File: src/rtl/rst_sequencer.sv
// rst_sequencer
//   Turns the PLL's "not locked" reset into clean per-domain resets.
//   Every rst_out bit asserts asynchronously with reset, releases
//   synchronously after a settle hold, and the domains come out of reset one
//   at a time (domain 0 first, STAGE_GAP cycles apart). ready goes high one
//   edge after the last domain is released. soft_rst restarts the settle hold
//   without re-running the reset synchronizer.
//
//   Optional watchdog: compile with RST_SEQ_WDOG_EN defined. Once all
//   domains are running, WDOG_CYCLES edges without a kick cause a restart
//   identical to a one-cycle soft_rst and set the sticky wdog_fired flag.
//   Without the macro, kick is ignored and wdog_fired is tied low.
//
// Ports
//   clk         PLL output clock (50 MHz)
//   reset       asynchronous active-high reset (inverted PLL lock)
//   soft_rst    synchronous software reset request, active-high
//   kick        watchdog kick (pulse or level), watchdog builds only
//   rst_out     per-domain active-high resets, NUM_DOMAINS wide
//   ready       all domains released
//   wdog_fired  sticky watchdog timeout flag, cleared only by reset
module rst_sequencer #(
  parameter int SYNC_STAGES = 2,
  parameter int HOLD_CYCLES = 1000,
  parameter int NUM_DOMAINS = 3,
  parameter int STAGE_GAP   = 16,
  parameter int WDOG_CYCLES = 65536
) (
  input  logic                   clk,
  input  logic                   reset,
  input  logic                   soft_rst,
  input  logic                   kick,
  output logic [NUM_DOMAINS-1:0] rst_out,
  output logic                   ready,
  output logic                   wdog_fired
);

  // Parameter sanity, caught at elaboration.
  if (SYNC_STAGES < 2) begin : g_chk_sync
    $error("rst_sequencer: SYNC_STAGES must be >= 2");
  end
  if (HOLD_CYCLES < 1) begin : g_chk_hold
    $error("rst_sequencer: HOLD_CYCLES must be >= 1");
  end
  if (NUM_DOMAINS < 1 || NUM_DOMAINS > 8) begin : g_chk_dom
    $error("rst_sequencer: NUM_DOMAINS must be in 1..8");
  end
  if (STAGE_GAP < 1) begin : g_chk_gap
    $error("rst_sequencer: STAGE_GAP must be >= 1");
  end

  localparam int HW = $clog2(HOLD_CYCLES + 1);
  localparam int GW = $clog2(STAGE_GAP + 1);
  localparam int IW = $clog2(NUM_DOMAINS + 1);

  localparam logic [HW-1:0] HOLD_LAST = HW'(HOLD_CYCLES - 1);
  localparam logic [GW-1:0] GAP_LAST  = GW'(STAGE_GAP - 1);
  localparam logic [IW-1:0] IDX_LAST  = IW'(NUM_DOMAINS - 1);

  typedef enum logic [1:0] {
    S_SYNC  = 2'd0,
    S_HOLD  = 2'd1,
    S_STAGE = 2'd2,
    S_RUN   = 2'd3
  } state_t;

  state_t          state;
  logic [SYNC_STAGES-1:0] sync;
  logic            sync_out;
  logic [HW-1:0]   hold_cnt;
  logic [GW-1:0]   gap_cnt;
  logic [IW-1:0]   idx;
  logic            wd_expire;
  logic            restart;

  // Reset-release synchronizer: cleared asynchronously, fills with ones
  // once reset is low. soft_rst deliberately does not touch it.
  always_ff @(posedge clk or posedge reset) begin
    if (reset) sync <= '0;
    else       sync <= {sync[SYNC_STAGES-2:0], 1'b1};
  end

  assign sync_out = sync[SYNC_STAGES-1];

  // ---------------------------------------------------------------------
  // Watchdog
  // ---------------------------------------------------------------------
`ifdef RST_SEQ_WDOG_EN
  localparam int WW = $clog2(WDOG_CYCLES + 1);
  localparam logic [WW-1:0] WD_LAST = WW'(WDOG_CYCLES - 1);

  logic [WW-1:0] wd_cnt;

  // Expiry on the edge the counter would reach WDOG_CYCLES; a kick on that
  // same edge wins.
  assign wd_expire = (state == S_RUN) && !kick && (wd_cnt == WD_LAST);

  always_ff @(posedge clk or posedge reset) begin
    if (reset) begin
      wd_cnt     <= '0;
      wdog_fired <= 1'b0;
    end else if (wd_expire) begin
      wd_cnt     <= '0;
      wdog_fired <= 1'b1;
    end else if (state != S_RUN || kick || soft_rst) begin
      wd_cnt     <= '0;
    end else begin
      wd_cnt     <= wd_cnt + 1'b1;
    end
  end
`else
  assign wd_expire  = 1'b0;
  assign wdog_fired = 1'b0;

  logic unused_kick;
  assign unused_kick = kick;
`endif

  // soft_rst and watchdog expiry are the same event; both on one edge is
  // just one restart.
  assign restart = soft_rst | wd_expire;

  // ---------------------------------------------------------------------
  // Sequencer FSM
  // ---------------------------------------------------------------------
  // hold_cnt counts settle edges already elapsed since T0, where T0 is the
  // edge the synchronizer output (or the last soft_rst sample) goes high.
  // From power-up the FSM sees sync_out one edge after T0, so that first
  // edge out of S_SYNC is itself the first settle edge; from soft_rst the
  // FSM is already in S_HOLD at T0. Both paths then release domain 0 on
  // edge T0 + HOLD_CYCLES with a single comparator.
  always_ff @(posedge clk or posedge reset) begin
    if (reset) begin
      state    <= S_SYNC;
      hold_cnt <= '0;
      gap_cnt  <= '0;
      idx      <= '0;
      rst_out  <= '1;
      ready    <= 1'b0;
    end else if (restart) begin
      state    <= S_HOLD;
      hold_cnt <= '0;
      gap_cnt  <= '0;
      idx      <= '0;
      rst_out  <= '1;
      ready    <= 1'b0;
    end else begin
      case (state)
        S_SYNC, S_HOLD: begin
          if (state == S_HOLD || sync_out) begin
            if (hold_cnt == HOLD_LAST) begin
              rst_out[0] <= 1'b0;
              gap_cnt    <= '0;
              idx        <= IW'(1);
              state      <= (NUM_DOMAINS == 1) ? S_RUN : S_STAGE;
            end else begin
              hold_cnt   <= hold_cnt + 1'b1;
              state      <= S_HOLD;
            end
          end
        end

        S_STAGE: begin
          if (gap_cnt == GAP_LAST) begin
            // Decode instead of a variable index so idx can be wider than
            // the select needs for any NUM_DOMAINS.
            for (int i = 1; i < NUM_DOMAINS; i++) begin
              if (idx == IW'(i)) rst_out[i] <= 1'b0;
            end
            gap_cnt <= '0;
            idx     <= idx + 1'b1;
            if (idx == IDX_LAST) state <= S_RUN;
          end else begin
            gap_cnt <= gap_cnt + 1'b1;
          end
        end

        S_RUN: begin
          // Registered: rises one edge after the last domain released.
          ready <= 1'b1;
        end

        default: state <= S_SYNC;
      endcase
    end
  end

endmodule

File: config.mk
export PLATFORM = ihp-sg13g2
export DESIGN_NAME = rst_sequencer
export DESIGN_NICKNAME = d
export VERILOG_FILES = /design/src/rtl/rst_sequencer.sv
export SDC_FILE = /design/constraint.sdc
export NUM_CORES = 1
export LEC_CHECK = 0
export BUFFER_PORTS_ARGS = -buffer_cell sg13g2_buf_2
export CAP_MARGIN = 10
export CORE_ASPECT_RATIO = 0.75
export CORE_UTILIZATION = 40
export CTS_CLUSTER_DIAMETER = 100
export CTS_CLUSTER_SIZE = 4
export DETAILED_ROUTE_END_ITERATION = 10
export PLACE_DENSITY = 0.57
export SLEW_MARGIN = 40
export SYNTH_ARGS = -nofsm -noshare
export SYNTH_HDL_FRONTEND = slang
export SYNTH_SLANG_ARGS = --single-unit
File: constraint.sdc
create_clock -name clk -period 2.6 [get_ports clk]
set_input_delay 0.39 -clock clk [delete_from_list [all_inputs] [get_ports clk]]
set_output_delay 0.39 -clock clk [all_outputs]
set_load 0.01 [all_outputs]
==> results of run 1 <==
==> path summary, 6_finish.rpt <==
path	start	slack, ns	depth (start not counted)	end
hold / removal	sync[0]	0.20	0	sync[1]
max in group asynchronous	reset	1.61	4	hold_cnt[5]
min in group asynchronous	reset	0.44	2	sync[0]
setup reg to reg	hold_cnt[6]	1.48	4	hold_cnt[3]
hold reg to reg	sync[0]	0.20	0	sync[1]
setup / recovery	hold_cnt[6]	1.48	4	hold_cnt[3]
==> sequential cells by signal (all words and copies together) (netlist names) <==
| register | flops |
|---|---|
| ready | 1 |
| state | 2 |
| idx | 2 |
| hold_cnt | 10 |
| gap_cnt | 5 |
| rst_out | 3 |
| sync | 2 |
==> final cells by class <==
type                    instances  area [µm²]  area share, %
clock inverters                 3        16.3          0.670
inverters                       6        32.7           1.34
repair buffers                 12        98.0           4.02
flip-flops and latches         25        1220           50.3
clock buffers                   5        72.6           2.98
multi-input cells              96         978           40.1
tie cells                       2        14.5          0.596
==> through the flow <==
step / instance area (µm²) / setup WS [ns] / util, %
after CTS: 2440 / 1.49 / 46.4
after global placement: 2350 / 1.39 / 44.7
after detailed placement: 2350 / 1.38 / 44.7
final: 2440 / 1.48 / 46.4
after global routing: 2440 / 1.39 / 46.4
after floorplan: 2290 / 1.57 / -
==> synth_stat cells <==
cell type,instances,share of area (%)
a21o_1,5,2.8
a21oi_1,8,3.2
and2_1,5,2.0
and3_1,4,2.2
and4_1,2,1.3
buf_1,4,1.3
buf_4,1,0.63
dfrbpq_1,25,53
inv_1,6,1.4
mux2_1,6,4.7
nand2_1,7,2.2
nand2b_2,1,0.63
nand3_1,11,4.4
nand4_1,4,1.9
nor2_1,18,5.7
nor2b_1,9,3.6
nor3_1,1,0.40
nor3_2,1,0.71
nor4_2,1,0.95
o21ai_1,8,3.2
or2_1,1,0.40
or4_1,1,0.63
tiehi,1,0.32
tielo,1,0.32
xnor2_1,2,1.3
xor2_1,1,0.63
==> layer usage <==
layer   vias to the layer above  global-route usage [%]  wire (µm)
Metal2                      428                    9.69       1560
Metal1                      503                       -          -
Metal3                        2                    7.17       1720
Metal4                        0                   0.164         21
Metal5                        -                       0          0
==> cells by family after synthesis <==
group / count (synthesis) / synth area share, %
xor gates and xnor gates: 3 / 1.90
other: 2 / 0.633
buffers and inverters: 11 / 3.32
DFF: 25 / 53.4
AOI/OAI and AO/OA: 21 / 9.10
muxes: 6 / 4.75
and+or+nand+nor: 66 / 26.9
==> power by group <==
group	switching [mW]	internal (mW)	total (mW)
clock	0.0855	0.0746	0.160
sequential	0.00251	0.519	0.522
combinational	0.0121	0.00489	0.0170
total	0.100	0.599	0.699
==> qor.json, run 1 <==
{
  "outcome": "completed",
  "worst_hold_slack_ns": 0.197,
  "net_count_after_synthesis": 138,
  "crit_path_end_kind": "register",
  "mappedNetlistArea_mm2": 0.00229,
  "netlist-cell-type-count": 26,
  "worst_margin_slew_ns": 0.289,
  "worst-endpoint-required_ns": 2.68,
  "grt_pass1_vias": 989,
  "maxSlewHeadroom_pct": 88.5,
  "critical-path-slowest-cell": "nand4_1",
  "die_y_um": 101,
  "clk_latency_ns": 0.20,
  "yosysSeqAreaShare_pct": 53.4,
  "timing.setup.critical_path_class": "reg -> reg",
  "period_needed_ns": 1.12,
  "detail_route.first_pass.iterations": 4,
  "fin_nets": 152,
  "grt_pass1_wl_um": 5600,
  "timing.fmax_ghz": 0.893,
  "yosys_warnings": 1,
  "clock-root-buffer": "buf_4",
  "cts-htree-levels": 2,
  "placed_cells_incl_taps": 141,
  "cts_tree": "built",
  "worst_hold_path_type": "reg -> reg",
  "peakVddDrop_v": 0.00168,
  "post-layout-total-power_mw": 0.699,
  "routed_wl_um": 3310,
  "drive_above_1_share_pct": 9.40,
  "start_util_pct": 43.6,
  "cp.buffers_inverters": 0,
  "crit_path_max_incr_delay_ns": 0.27,
  "post_cts.repair.setup_buffers": 0,
  "finalHoldViolations": 0,
  "n_antenna_cell": 0,
  "fillers": 316,
  "critPathLaunchType": "register",
  "floorplan.die.width_um": 122,
  "design.die.area_mm2": 0.0123,
  "cts_max_path_buffers": 2,
  "maximum_number_of_pins_on_one_net_before_global_route_repair": 9,
  "final-max-slew-violation-count": 0,
  "gpl.final_weighted_congestion": 0.460,
  "io_pins": 9,
  "largest_clock_skew_in_the_final_design_ns": 0.00536,
  "routedWlPerCell_um": 22.2,
  "floorplan.rows": 16,
  "drt_first_iter_violations": 30,
  "cts_inserted_buffers": 5,
  "nWellTaps": 0,
  "max_fanout_violation_count": 0,
  "rsz0062_at_grt": "no",
  "clkTransAtPathRegs_ns": 0.05,
  "synth_seq_cells": 25,
  "portBuffers": 6,
  "postSynthCellCount": 134,
  "power.density_cell_area_mw_per_mm2": 287,
  "finalSetupViolations": 0,
  "timing.critical_path.cells": "and4_1 > nand4_1 > and2_1 > mux2_1",
  "routed-via-count": 933,
  "numClockSinks": 25,
  "max_cap_viol_count": 0,
  "gr-usage-all-layers_pct": 4.15,
  "avgViaCountPerCell": 6.26,
  "postCtsResizedCells": 0,
  "most_frequent_standard_cell_in_the_layout_excluding_fill_and_tap_cells": "dfrbpq_1",
  "power_leakage_nw": 184,
  "critical_path.max_fanout": 5,
  "finalNonFillerCells": 149,
  "post-dp-hpwl_um": 2460,
  "arrival_ns": 1.20,
  "area.growth.synth_to_final_pct": 6.25,
  "final.setup.tns_ns": 0,
  "post_synth.cell_area_avg_um2": 17.1,
  "initial_antenna_violation_count": 0,
  "cts-hold-fix-buffers": 0,
  "postRouteAntennaNets": 0,
  "grt.overflow.total": 0,
  "critPathTopFamily": "simple AND/OR/NAND/NOR gates",
  "floorplan.core_area_mm2": 0.00525,
  "highest_count_cells_in_the_layout_ignoring_fill_and_taps": "dfrbpq_1 (25), nor2_1 (18), nand3_1 (11)",
  "post-route-period-util_pct": 43.1,
  "post-route-drc-count": 0
}
Power figures use the tool's default switching activity.
==> inputs of run 2 (changes only) <==
Settings changed: ABC_AREA set to 1, PLACE_DENSITY 0.57 to 0.59.
Clock period 2.6 ns to 1 ns, I/O delays scaled along.
==> qor.json, run 2 <==
{
  "synth_seq_cells": {"value": 25, "change": "unchanged"},
  "final-max-slew-violation-count": {"value": 0, "change": "unchanged"},
  "cp.buffers_inverters": {"value": 1, "change": "+1"},
  "finalSetupViolations": {"value": 15, "change": "+15"},
  "grt.overflow.total": {"value": 0, "change": "unchanged"},
  "floorplan.rows": {"value": 17, "change": "+1"},
  "critPathTopFamily": "simple AND/OR/NAND/NOR gates",
  "design.die.area": {"value": 0.0125, "unit": "mm²", "change": "+1.6%"},
  "fin_nets": {"value": 213, "change": "+40%"},
  "timing.critical_path.cells": "nand2_2 > nor2_2 > nand3_1 > nor2b_1 > buf_1 > nor3_2 > xnor2_1 > nor2_1",
  "post-route-drc-count": {"value": 0, "change": "unchanged"},
  "cts_inserted_buffers": {"value": 5, "change": "unchanged"},
  "outcome": "finished with violations",
  "netlist.area_leader.share": {"value": 52.2, "unit": "%", "change": "-1.2 points"},
  "netlist-cell-type-count": {"value": 24, "change": "-7.7%"},
  "synthXorXnorAreaFrac": {"value": 1.24, "unit": "%", "change": "-0.66 points"},
  "cts_max_path_buffers": {"value": 2, "change": "unchanged"},
  "crit_path_end_kind": "register",
  "net_count_after_synthesis": {"value": 163, "change": "+18%"},
  "synth.area.top_cells": "dfrbpq_1 (52%), nand2_1 (6.5%), o21ai_1 (6.2%)",
  "portBuffers": {"value": 6, "change": "unchanged"},
  "clkTransAtPathRegs": {"value": 0.05, "unit": "ns", "change": "about the same"},
  "postRouteAntennaNets": {"value": 0, "change": "unchanged"},
  "reg2reg_to": "hold_cnt[4]",
  "postSynthCellCount": {"value": 159, "change": "+19%"},
  "period_needed": {"value": 1.06, "unit": "ns", "change": "-0.0549 ns"},
  "placed_cells_incl_taps": {"value": 192, "change": "+36%"},
  "numClockSinks": {"value": 25, "change": "unchanged"},
  "grt_pass1_wl": {"value": 6460, "unit": "µm", "change": "+15%"},
  "initial_antenna_violation_count": {"value": 0, "change": "unchanged"},
  "die_y": {"value": 101, "unit": "µm", "change": "+0.77%"},
  "timing.fmax": {"value": 0.939, "unit": "GHz", "change": "+5.2%"},
  "failed_checks": "setup timing",
  "synth_compound_area_share": {"value": 11.0, "unit": "%", "change": "+1.9 points"},
  "worst-endpoint-required": {"value": 1.07, "unit": "ns", "change": "-1.61 ns"},
  "drt_first_iter_violations": {"value": 34, "change": "+13%"},
  "cts-htree-levels": {"value": 2, "change": "unchanged"},
  "post_synth.cell_area_avg": {"value": 14.8, "unit": "µm²", "change": "-14%"},
  "routed_wl": {"value": 3700, "unit": "µm", "change": "+12%"},
  "setup_ws": {"value": -0.0650, "unit": "ns", "change": "-1.55 ns"},
  "critPathLaunchType": "register",
  "worst-r2r-setup-slack": {"value": -0.06, "unit": "ns", "change": "-1.55 ns"},
  "worst_margin_slew": {"value": 0.242, "unit": "ns", "change": "-0.0475 ns"},
  "synth_mux_area_share": {"value": 0, "unit": "%", "change": "-4.7 points"},
  "dominantRegCellSynth": "dfrbpq_1",
  "power_leakage": {"value": 186, "unit": "nW", "change": "+1.5%"},
  "gr-usage-all-layers": {"value": 4.38, "unit": "%", "change": "+0.24 points"},
  "regMostFlops": "hold_cnt",
  "mappedNetlistArea": {"value": 0.00235, "unit": "mm²", "change": "+2.4%"},
  "top_regs": "hold_cnt: 10 flops, gap_cnt: 5 flops, rst_out: 3 flops",
  "clock-root-buffer": "buf_4",
  "synthSimpleGateAreaFrac": {"value": 26.3, "unit": "%", "change": "-0.62 points"},
  "synth.largest_area_cell": "dfrbpq_1",
  "detail_route.first_pass.iterations": {"value": 4, "change": "unchanged"},
  "floorplan.core_area": {"value": 0.00564, "unit": "mm²", "change": "+7.4%"},
  "critical_path.max_fanout": {"value": 4, "change": "-1"},
  "finalHoldViolations": {"value": 0, "change": "unchanged"},
  "post-dp-hpwl": {"value": 2760, "unit": "µm", "change": "+12%"},
  "start_util": {"value": 41.6, "unit": "%", "change": "-2.1 points"},
  "largest_clock_skew_in_the_final_design": {"value": 0.00503, "unit": "ns", "change": "-0.000325 ns"},
  "worstRegToRegCells": {"value": 8, "change": "+4"},
  "routedWlPerCell": {"value": 17.6, "unit": "µm", "change": "-21%"},
  "peakVddDrop": {"value": 0.0147, "unit": "V", "change": "+770%"},
  "timing.setup.critical_path_class": "reg -> reg",
  "post-route-period-util": {"value": 106, "unit": "%", "change": "+63 points"},
  "largest_register_ff_count": {"value": 10, "change": "unchanged"},
  "yosys_warnings": {"value": 1, "change": "unchanged"},
  "grt_pass1_vias": {"value": 1189, "change": "+20%"},
  "arrival": {"value": 1.14, "unit": "ns", "change": "-0.06 ns"},
  "crit_path_max_incr_delay": {"value": 0.20, "unit": "ns", "change": "-0.07 ns"},
  "worst_hold_path_type": "in -> async",
  "yosysSeqAreaShare": {"value": 52.2, "unit": "%", "change": "-1.2 points"},
  "power.density_cell_area": {"value": 726, "unit": "mW/mm²", "change": "+150%"},
  "drive_above_1_share": {"value": 21.4, "unit": "%", "change": "+12 points"},
  "nWellTaps": {"value": 0, "change": "unchanged"},
  "routed-via-count": {"value": 1123, "change": "+20%"},
  "avgViaCountPerCell": {"value": 5.35, "change": "-15%"},
  "gpl.final_weighted_congestion": {"value": 0.461, "change": "+0.20%"},
  "io_pins": {"value": 9, "change": "unchanged"},
  "synthMostInstantiatedCell": "dfrbpq_1",
  "post-layout-total-power": {"value": 2.04, "unit": "mW", "change": "+190%"},
  "highest_count_cells_in_the_layout_ignoring_fill_and_taps": "buf_1 (39), inv_1 (25), dfrbpq_1 (21)",
  "critical-path-slowest-cell": "dfrbpq_2",
  "floorplan.die.width": {"value": 123, "unit": "µm", "change": "+0.84%"},
  "rsz0062_at_grt": "yes",
  "most_frequent_standard_cell_in_the_layout_excluding_fill_and_tap_cells": "buf_1",
  "max_fanout_violation_count": {"value": 0, "change": "unchanged"},
  "max_cap_viol_count": {"value": 0, "change": "unchanged"},
  "finalNonFillerCells": {"value": 210, "change": "+41%"},
  "post_synth_most_frequent_cells": "dfrbpq_1 (25), inv_1 (23), nand2_1 (21)",
  "maximum_number_of_pins_on_one_net_before_global_route_repair": {"value": 9, "change": "unchanged"},
  "worst_reg2reg_path_startpoint": "hold_cnt[0]",
  "clk_latency": {"value": 0.19, "unit": "ns", "change": "about the same"},
  "main_combinational_cell_family_by_area_after_synthesis": "simple AND/OR/NAND/NOR gates",
  "cts_tree": "built",
  "n_antenna_cell": {"value": 0, "change": "unchanged"},
  "maxSlewHeadroom": {"value": 90.4, "unit": "%", "change": "+1.9 points"},
  "area.growth.synth_to_final_pct": 19.6
}
run 2: cell count changes after synthesis, sizes merged, moves of 3 or more:
cell / delta
nor3: +4
nor2b: -4
a21o: -4
nand2: +18
a21oi: +3
mux2: -6
nand3: -3
and2: -4
inv: +23
and3: -4
o21ai: +8
run 2: timing repair:
item / CTS / global route
pin swaps: 3 / 8
hold buffers: 0 / 0
setup endpoints to repair: 18 / 20
gates resized for setup: 9 / 7
setup buffers: 5 / 7
run 2: power breakdown:
group | switching (mW) | internal [mW]
registers | 0.0201 | 1.41
clock network | 0.225 | 0.194
logic | 0.116 | 0.0712
total | 0.361 | 1.68
run 2: how the worst max path moves through the flow:
stage | from | to | slack (ns) | cells after the start
after global routing | hold_cnt[0] | gap_cnt[3] | -0.15 | 9
after floorplan | hold_cnt[4] | hold_cnt[9] | 0.09 | 7
after CTS | hold_cnt[0] | hold_cnt[4] | -0.03 | 8
final | hold_cnt[0] | hold_cnt[4] | -0.06 | 8
after detailed placement | hold_cnt[0] | hold_cnt[2] | -0.07 | 8
after global placement | hold_cnt[0] | hold_cnt[4] | -0.0003 | 8
run 2: cell families after synthesis:
family,after synthesis
other,2
DFF,25
xor gates and xnor gates,2
buffers and inverters,32
AOI/OAI and AO/OA,28
and+or+nand+nor,70
run 2: layer usage:
metal	up-vias	routed length (µm)	global-route usage, %
Metal1	617	-	-
Metal2	500	1900	10.6
Metal3	6	1760	7.36
Metal4	0	32	0
Metal5	-	0	0
run 2: metrics by stage:
stage               setup WS (ns)  instance area (µm²)   TNS (ns)  hold WS (ns)  utilization (%)
global route               -0.148                 2810      -2.23         0.205             49.7
finish                    -0.0650                 2810     -0.634         0.205             49.7
CTS                       -0.0332                 2740     -0.231         0.204             48.6
global placement        -0.000274                 2590  -0.000274         0.185             45.9
detailed placement        -0.0729                 2590     -0.608         0.187             45.9
floorplan                  0.0857                 2350          0         0.184                -
run 2: final cells by class:
class,count,area [µm²]
clock inverters,3,16.3
flip-flops and latches,25,1230
tie cells,2,14.5
clock buffers,5,72.6
multi-input cells,100,947
repair buffers,46,347
inverters,29,178
fillers,340,2840
==> inputs of run 3 (changes only) <==
Settings changed: PLACE_DENSITY 0.59 to 0.57.
Clock period 1 ns to 1.09 ns, I/O delays scaled along.
==> qor.json, run 3 (same netlist as run 2, synthesis figures left out) <==
{
  "outcome": "completed",
  "rsz0062_at_grt": "yes",
  "regMostFlops": "hold_cnt",
  "placed_cells_incl_taps": {"value": 174, "change": "-9.4%"},
  "cts_tree": "built",
  "fillers": {"value": 354, "change": "+4.1%"},
  "most_frequent_standard_cell_in_the_layout_excluding_fill_and_tap_cells": "inv_1",
  "finalHoldViolations": {"value": 0, "change": "unchanged"},
  "gr-usage-all-layers": {"value": 3.85, "unit": "%", "change": "-0.54 points"},
  "finalSetupViolations": {"value": 0, "change": "-15"},
  "global_route.usage.metal3": {"value": 6.77, "unit": "%", "change": "-0.59 points"},
  "timing.setup.critical_path_class": "reg -> reg",
  "crit_path_end_kind": "register",
  "clock-root-buffer": "buf_4",
  "busiest_layer": "Metal2",
  "top_regs": "hold_cnt: 10 flops, gap_cnt: 5 flops, rst_out: 3 flops",
  "post-route-period-util": {"value": 99.4, "unit": "%", "change": "-7.1 points"},
  "largest_register_ff_count": {"value": 10, "change": "unchanged"},
  "power.density_cell_area": {"value": 696, "unit": "mW/mm²", "change": "-4.1%"},
  "worst-endpoint-required": {"value": 1.17, "unit": "ns", "change": "+0.10 ns"},
  "critPathLaunchType": "register",
  "largest_clock_skew_in_the_final_design": {"value": 0.00484, "unit": "ns", "change": "-0.000188 ns"},
  "floorplan.core_area": {"value": 0.00564, "unit": "mm²", "change": "unchanged"},
  "floorplan.rows": {"value": 17, "change": "unchanged"},
  "die_y": {"value": 101, "unit": "µm", "change": "unchanged"},
  "n_antenna_cell": {"value": 0, "change": "unchanged"},
  "portBuffers": {"value": 6, "change": "unchanged"},
  "clkTransAtPathRegs": {"value": 0.05, "unit": "ns", "change": "about the same"},
  "grt.overflow.total": {"value": 0, "change": "unchanged"},
  "gpl.final_weighted_congestion": {"value": 0.458, "change": "-0.65%"},
  "grt_pass1_wl": {"value": 5620, "unit": "µm", "change": "-13%"},
  "maximum_number_of_pins_on_one_net_before_global_route_repair": {"value": 9, "change": "unchanged"},
  "routedWlPerCell": {"value": 18.6, "unit": "µm", "change": "+5.5%"},
  "cts-htree-levels": {"value": 2, "change": "unchanged"},
  "crit_path_max_incr_delay": {"value": 0.20, "unit": "ns", "change": "about the same"},
  "avgViaCountPerCell": {"value": 5.55, "change": "+3.7%"},
  "max_fanout_violation_count": {"value": 0, "change": "unchanged"},
  "drt_first_iter_violations": {"value": 48, "change": "+41%"},
  "critical-path-slowest-cell": "dfrbpq_1",
  "detail_route.first_pass.iterations": {"value": 4, "change": "unchanged"},
  "peakVddDrop": {"value": 0.00543, "unit": "V", "change": "-63%"},
  "grt_use_metal2": {"value": 8.85, "unit": "%", "change": "-1.7 points"},
  "final-max-slew-violation-count": {"value": 0, "change": "unchanged"},
  "postRouteAntennaNets": {"value": 0, "change": "unchanged"},
  "highest_count_cells_in_the_layout_ignoring_fill_and_taps": "inv_1 (23), nand2_1 (19), dfrbpq_1 (19)",
  "routed-via-count": {"value": 1054, "change": "-6.1%"},
  "numClockSinks": {"value": 25, "change": "unchanged"},
  "worst_margin_slew": {"value": 0.255, "unit": "ns", "change": "+0.0136 ns"},
  "cts_inserted_buffers": {"value": 5, "change": "unchanged"},
  "nWellTaps": {"value": 0, "change": "unchanged"},
  "period_needed": {"value": 1.08, "unit": "ns", "change": "+0.0184 ns"},
  "area.growth.synth_to_final_pct": 14.9,
  "worst_hold_path_type": "reg -> reg",
  "grt_pass1_vias": {"value": 1063, "change": "-11%"},
  "post-layout-total-power": {"value": 1.88, "unit": "mW", "change": "-7.9%"},
  "routed_wl": {"value": 3530, "unit": "µm", "change": "-4.5%"},
  "power_leakage": {"value": 191, "unit": "nW", "change": "+2.6%"},
  "critical_path.most_common_cell": "nor2_2",
  "max_cap_viol_count": {"value": 0, "change": "unchanged"},
  "design.die.area": {"value": 0.0125, "unit": "mm²", "change": "unchanged"},
  "floorplan.die.width": {"value": 123, "unit": "µm", "change": "unchanged"},
  "initial_antenna_violation_count": {"value": 0, "change": "unchanged"},
  "timing.fmax": {"value": 0.923, "unit": "GHz", "change": "-1.7%"},
  "grt_util_metal4": {"value": 0, "unit": "%", "change": "unchanged"},
  "maxSlewHeadroom": {"value": 89.8, "unit": "%", "change": "-0.54 points"},
  "critical_path.max_fanout": {"value": 4, "change": "unchanged"},
  "clk_latency": {"value": 0.19, "unit": "ns", "change": "about the same"},
  "cts_max_path_buffers": {"value": 2, "change": "unchanged"},
  "post-route-drc-count": {"value": 0, "change": "unchanged"},
  "io_pins": {"value": 9, "change": "unchanged"},
  "arrival": {"value": 1.16, "unit": "ns", "change": "+0.02 ns"},
  "start_util": {"value": 41.6, "unit": "%", "change": "unchanged"},
  "post-dp-hpwl": {"value": 2680, "unit": "µm", "change": "-3.1%"},
  "finalNonFillerCells": {"value": 190, "change": "-9.5%"},
  "fin_nets": {"value": 193, "change": "-9.4%"},
  "drive_above_1_share": {"value": 27.9, "unit": "%", "change": "+6.5 points"},
  "final_core_utilization": {"value": 47.8, "unit": "%", "change": "-1.9 points"},
  "timing.critical_path.cells": "nand2_1 > nor2_2 > nand3_1 > buf_1 > nor2b_2 > nor2_2 > buf_2 > nor2_2 > nor3_2"
}
## run 3: what timing repair did
| action | CTS | global route |
|---|---|---|
| setup buffers | 0 | 8 |
| pin swaps | 0 | 6 |
| hold buffers | 0 | 0 |
| resized for setup | 1 | 24 |
| endpoints found under the setup margin | 1 | 18 |
## run 3: per-layer routing
layer / share of wire [%] / routed length (µm)
Metal5: 0 / 0
Metal4: 2.0 / 70
Metal3: 46 / 1620
Metal2: 52 / 1840
## run 3: stage by stage
step | hold slack [ns] | worst slack [ns] | instance area [µm²] | TNS [ns]
final | 0.198 | 0.00658 | 2700 | 0
after global routing | 0.201 | -0.0990 | 2700 | -0.887
after CTS | 0.199 | 0.0108 | 2550 | 0
after detailed placement | 0.185 | 0.0161 | 2460 | 0
after global placement | 0.185 | 0.0412 | 2460 | 0
after floorplan | 0.184 | 0.176 | 2350 | 0
## run 3: cell type report
| type | instances | area, µm² | share of cell area (%) |
|---|---|---|---|
| Clock inverter | 3 | 16.3 | 0.605 |
| Timing Repair Buffer | 26 | 218 | 8.07 |
| Tie cell | 2 | 14.5 | 0.538 |
| Clock buffer | 5 | 72.6 | 2.69 |
| Multi-Input combinational cell | 100 | 960 | 35.6 |
| Sequential cell | 25 | 1240 | 45.8 |
| Inverter | 29 | 181 | 6.72 |
## run 3: worst max-delay path, delay by kind of cell (launching register included)
kind	cells	cell delay, ns
buffers and inverters	2	0.21
flip-flops	1	0.20
AND/OR/NAND/NOR	7	0.57
## run 3: final timing paths
kind,startpoint,slack (ns),cells past startpoint,end
min,sync[0],0.20,0,sync[1]
max in group asynchronous,reset,0.51,3,rst_out[1]
max,hold_cnt[9],0.007,9,hold_cnt[0]
min in group asynchronous,reset,0.25,2,sync[1]
min reg2reg,sync[0],0.20,0,sync[1]
max reg2reg,hold_cnt[9],0.007,9,hold_cnt[0]
## run 3: power breakdown
group	internal (mW)	switching [mW]
registers	1.30	0.0200
clock network	0.178	0.202
logic	0.0736	0.108
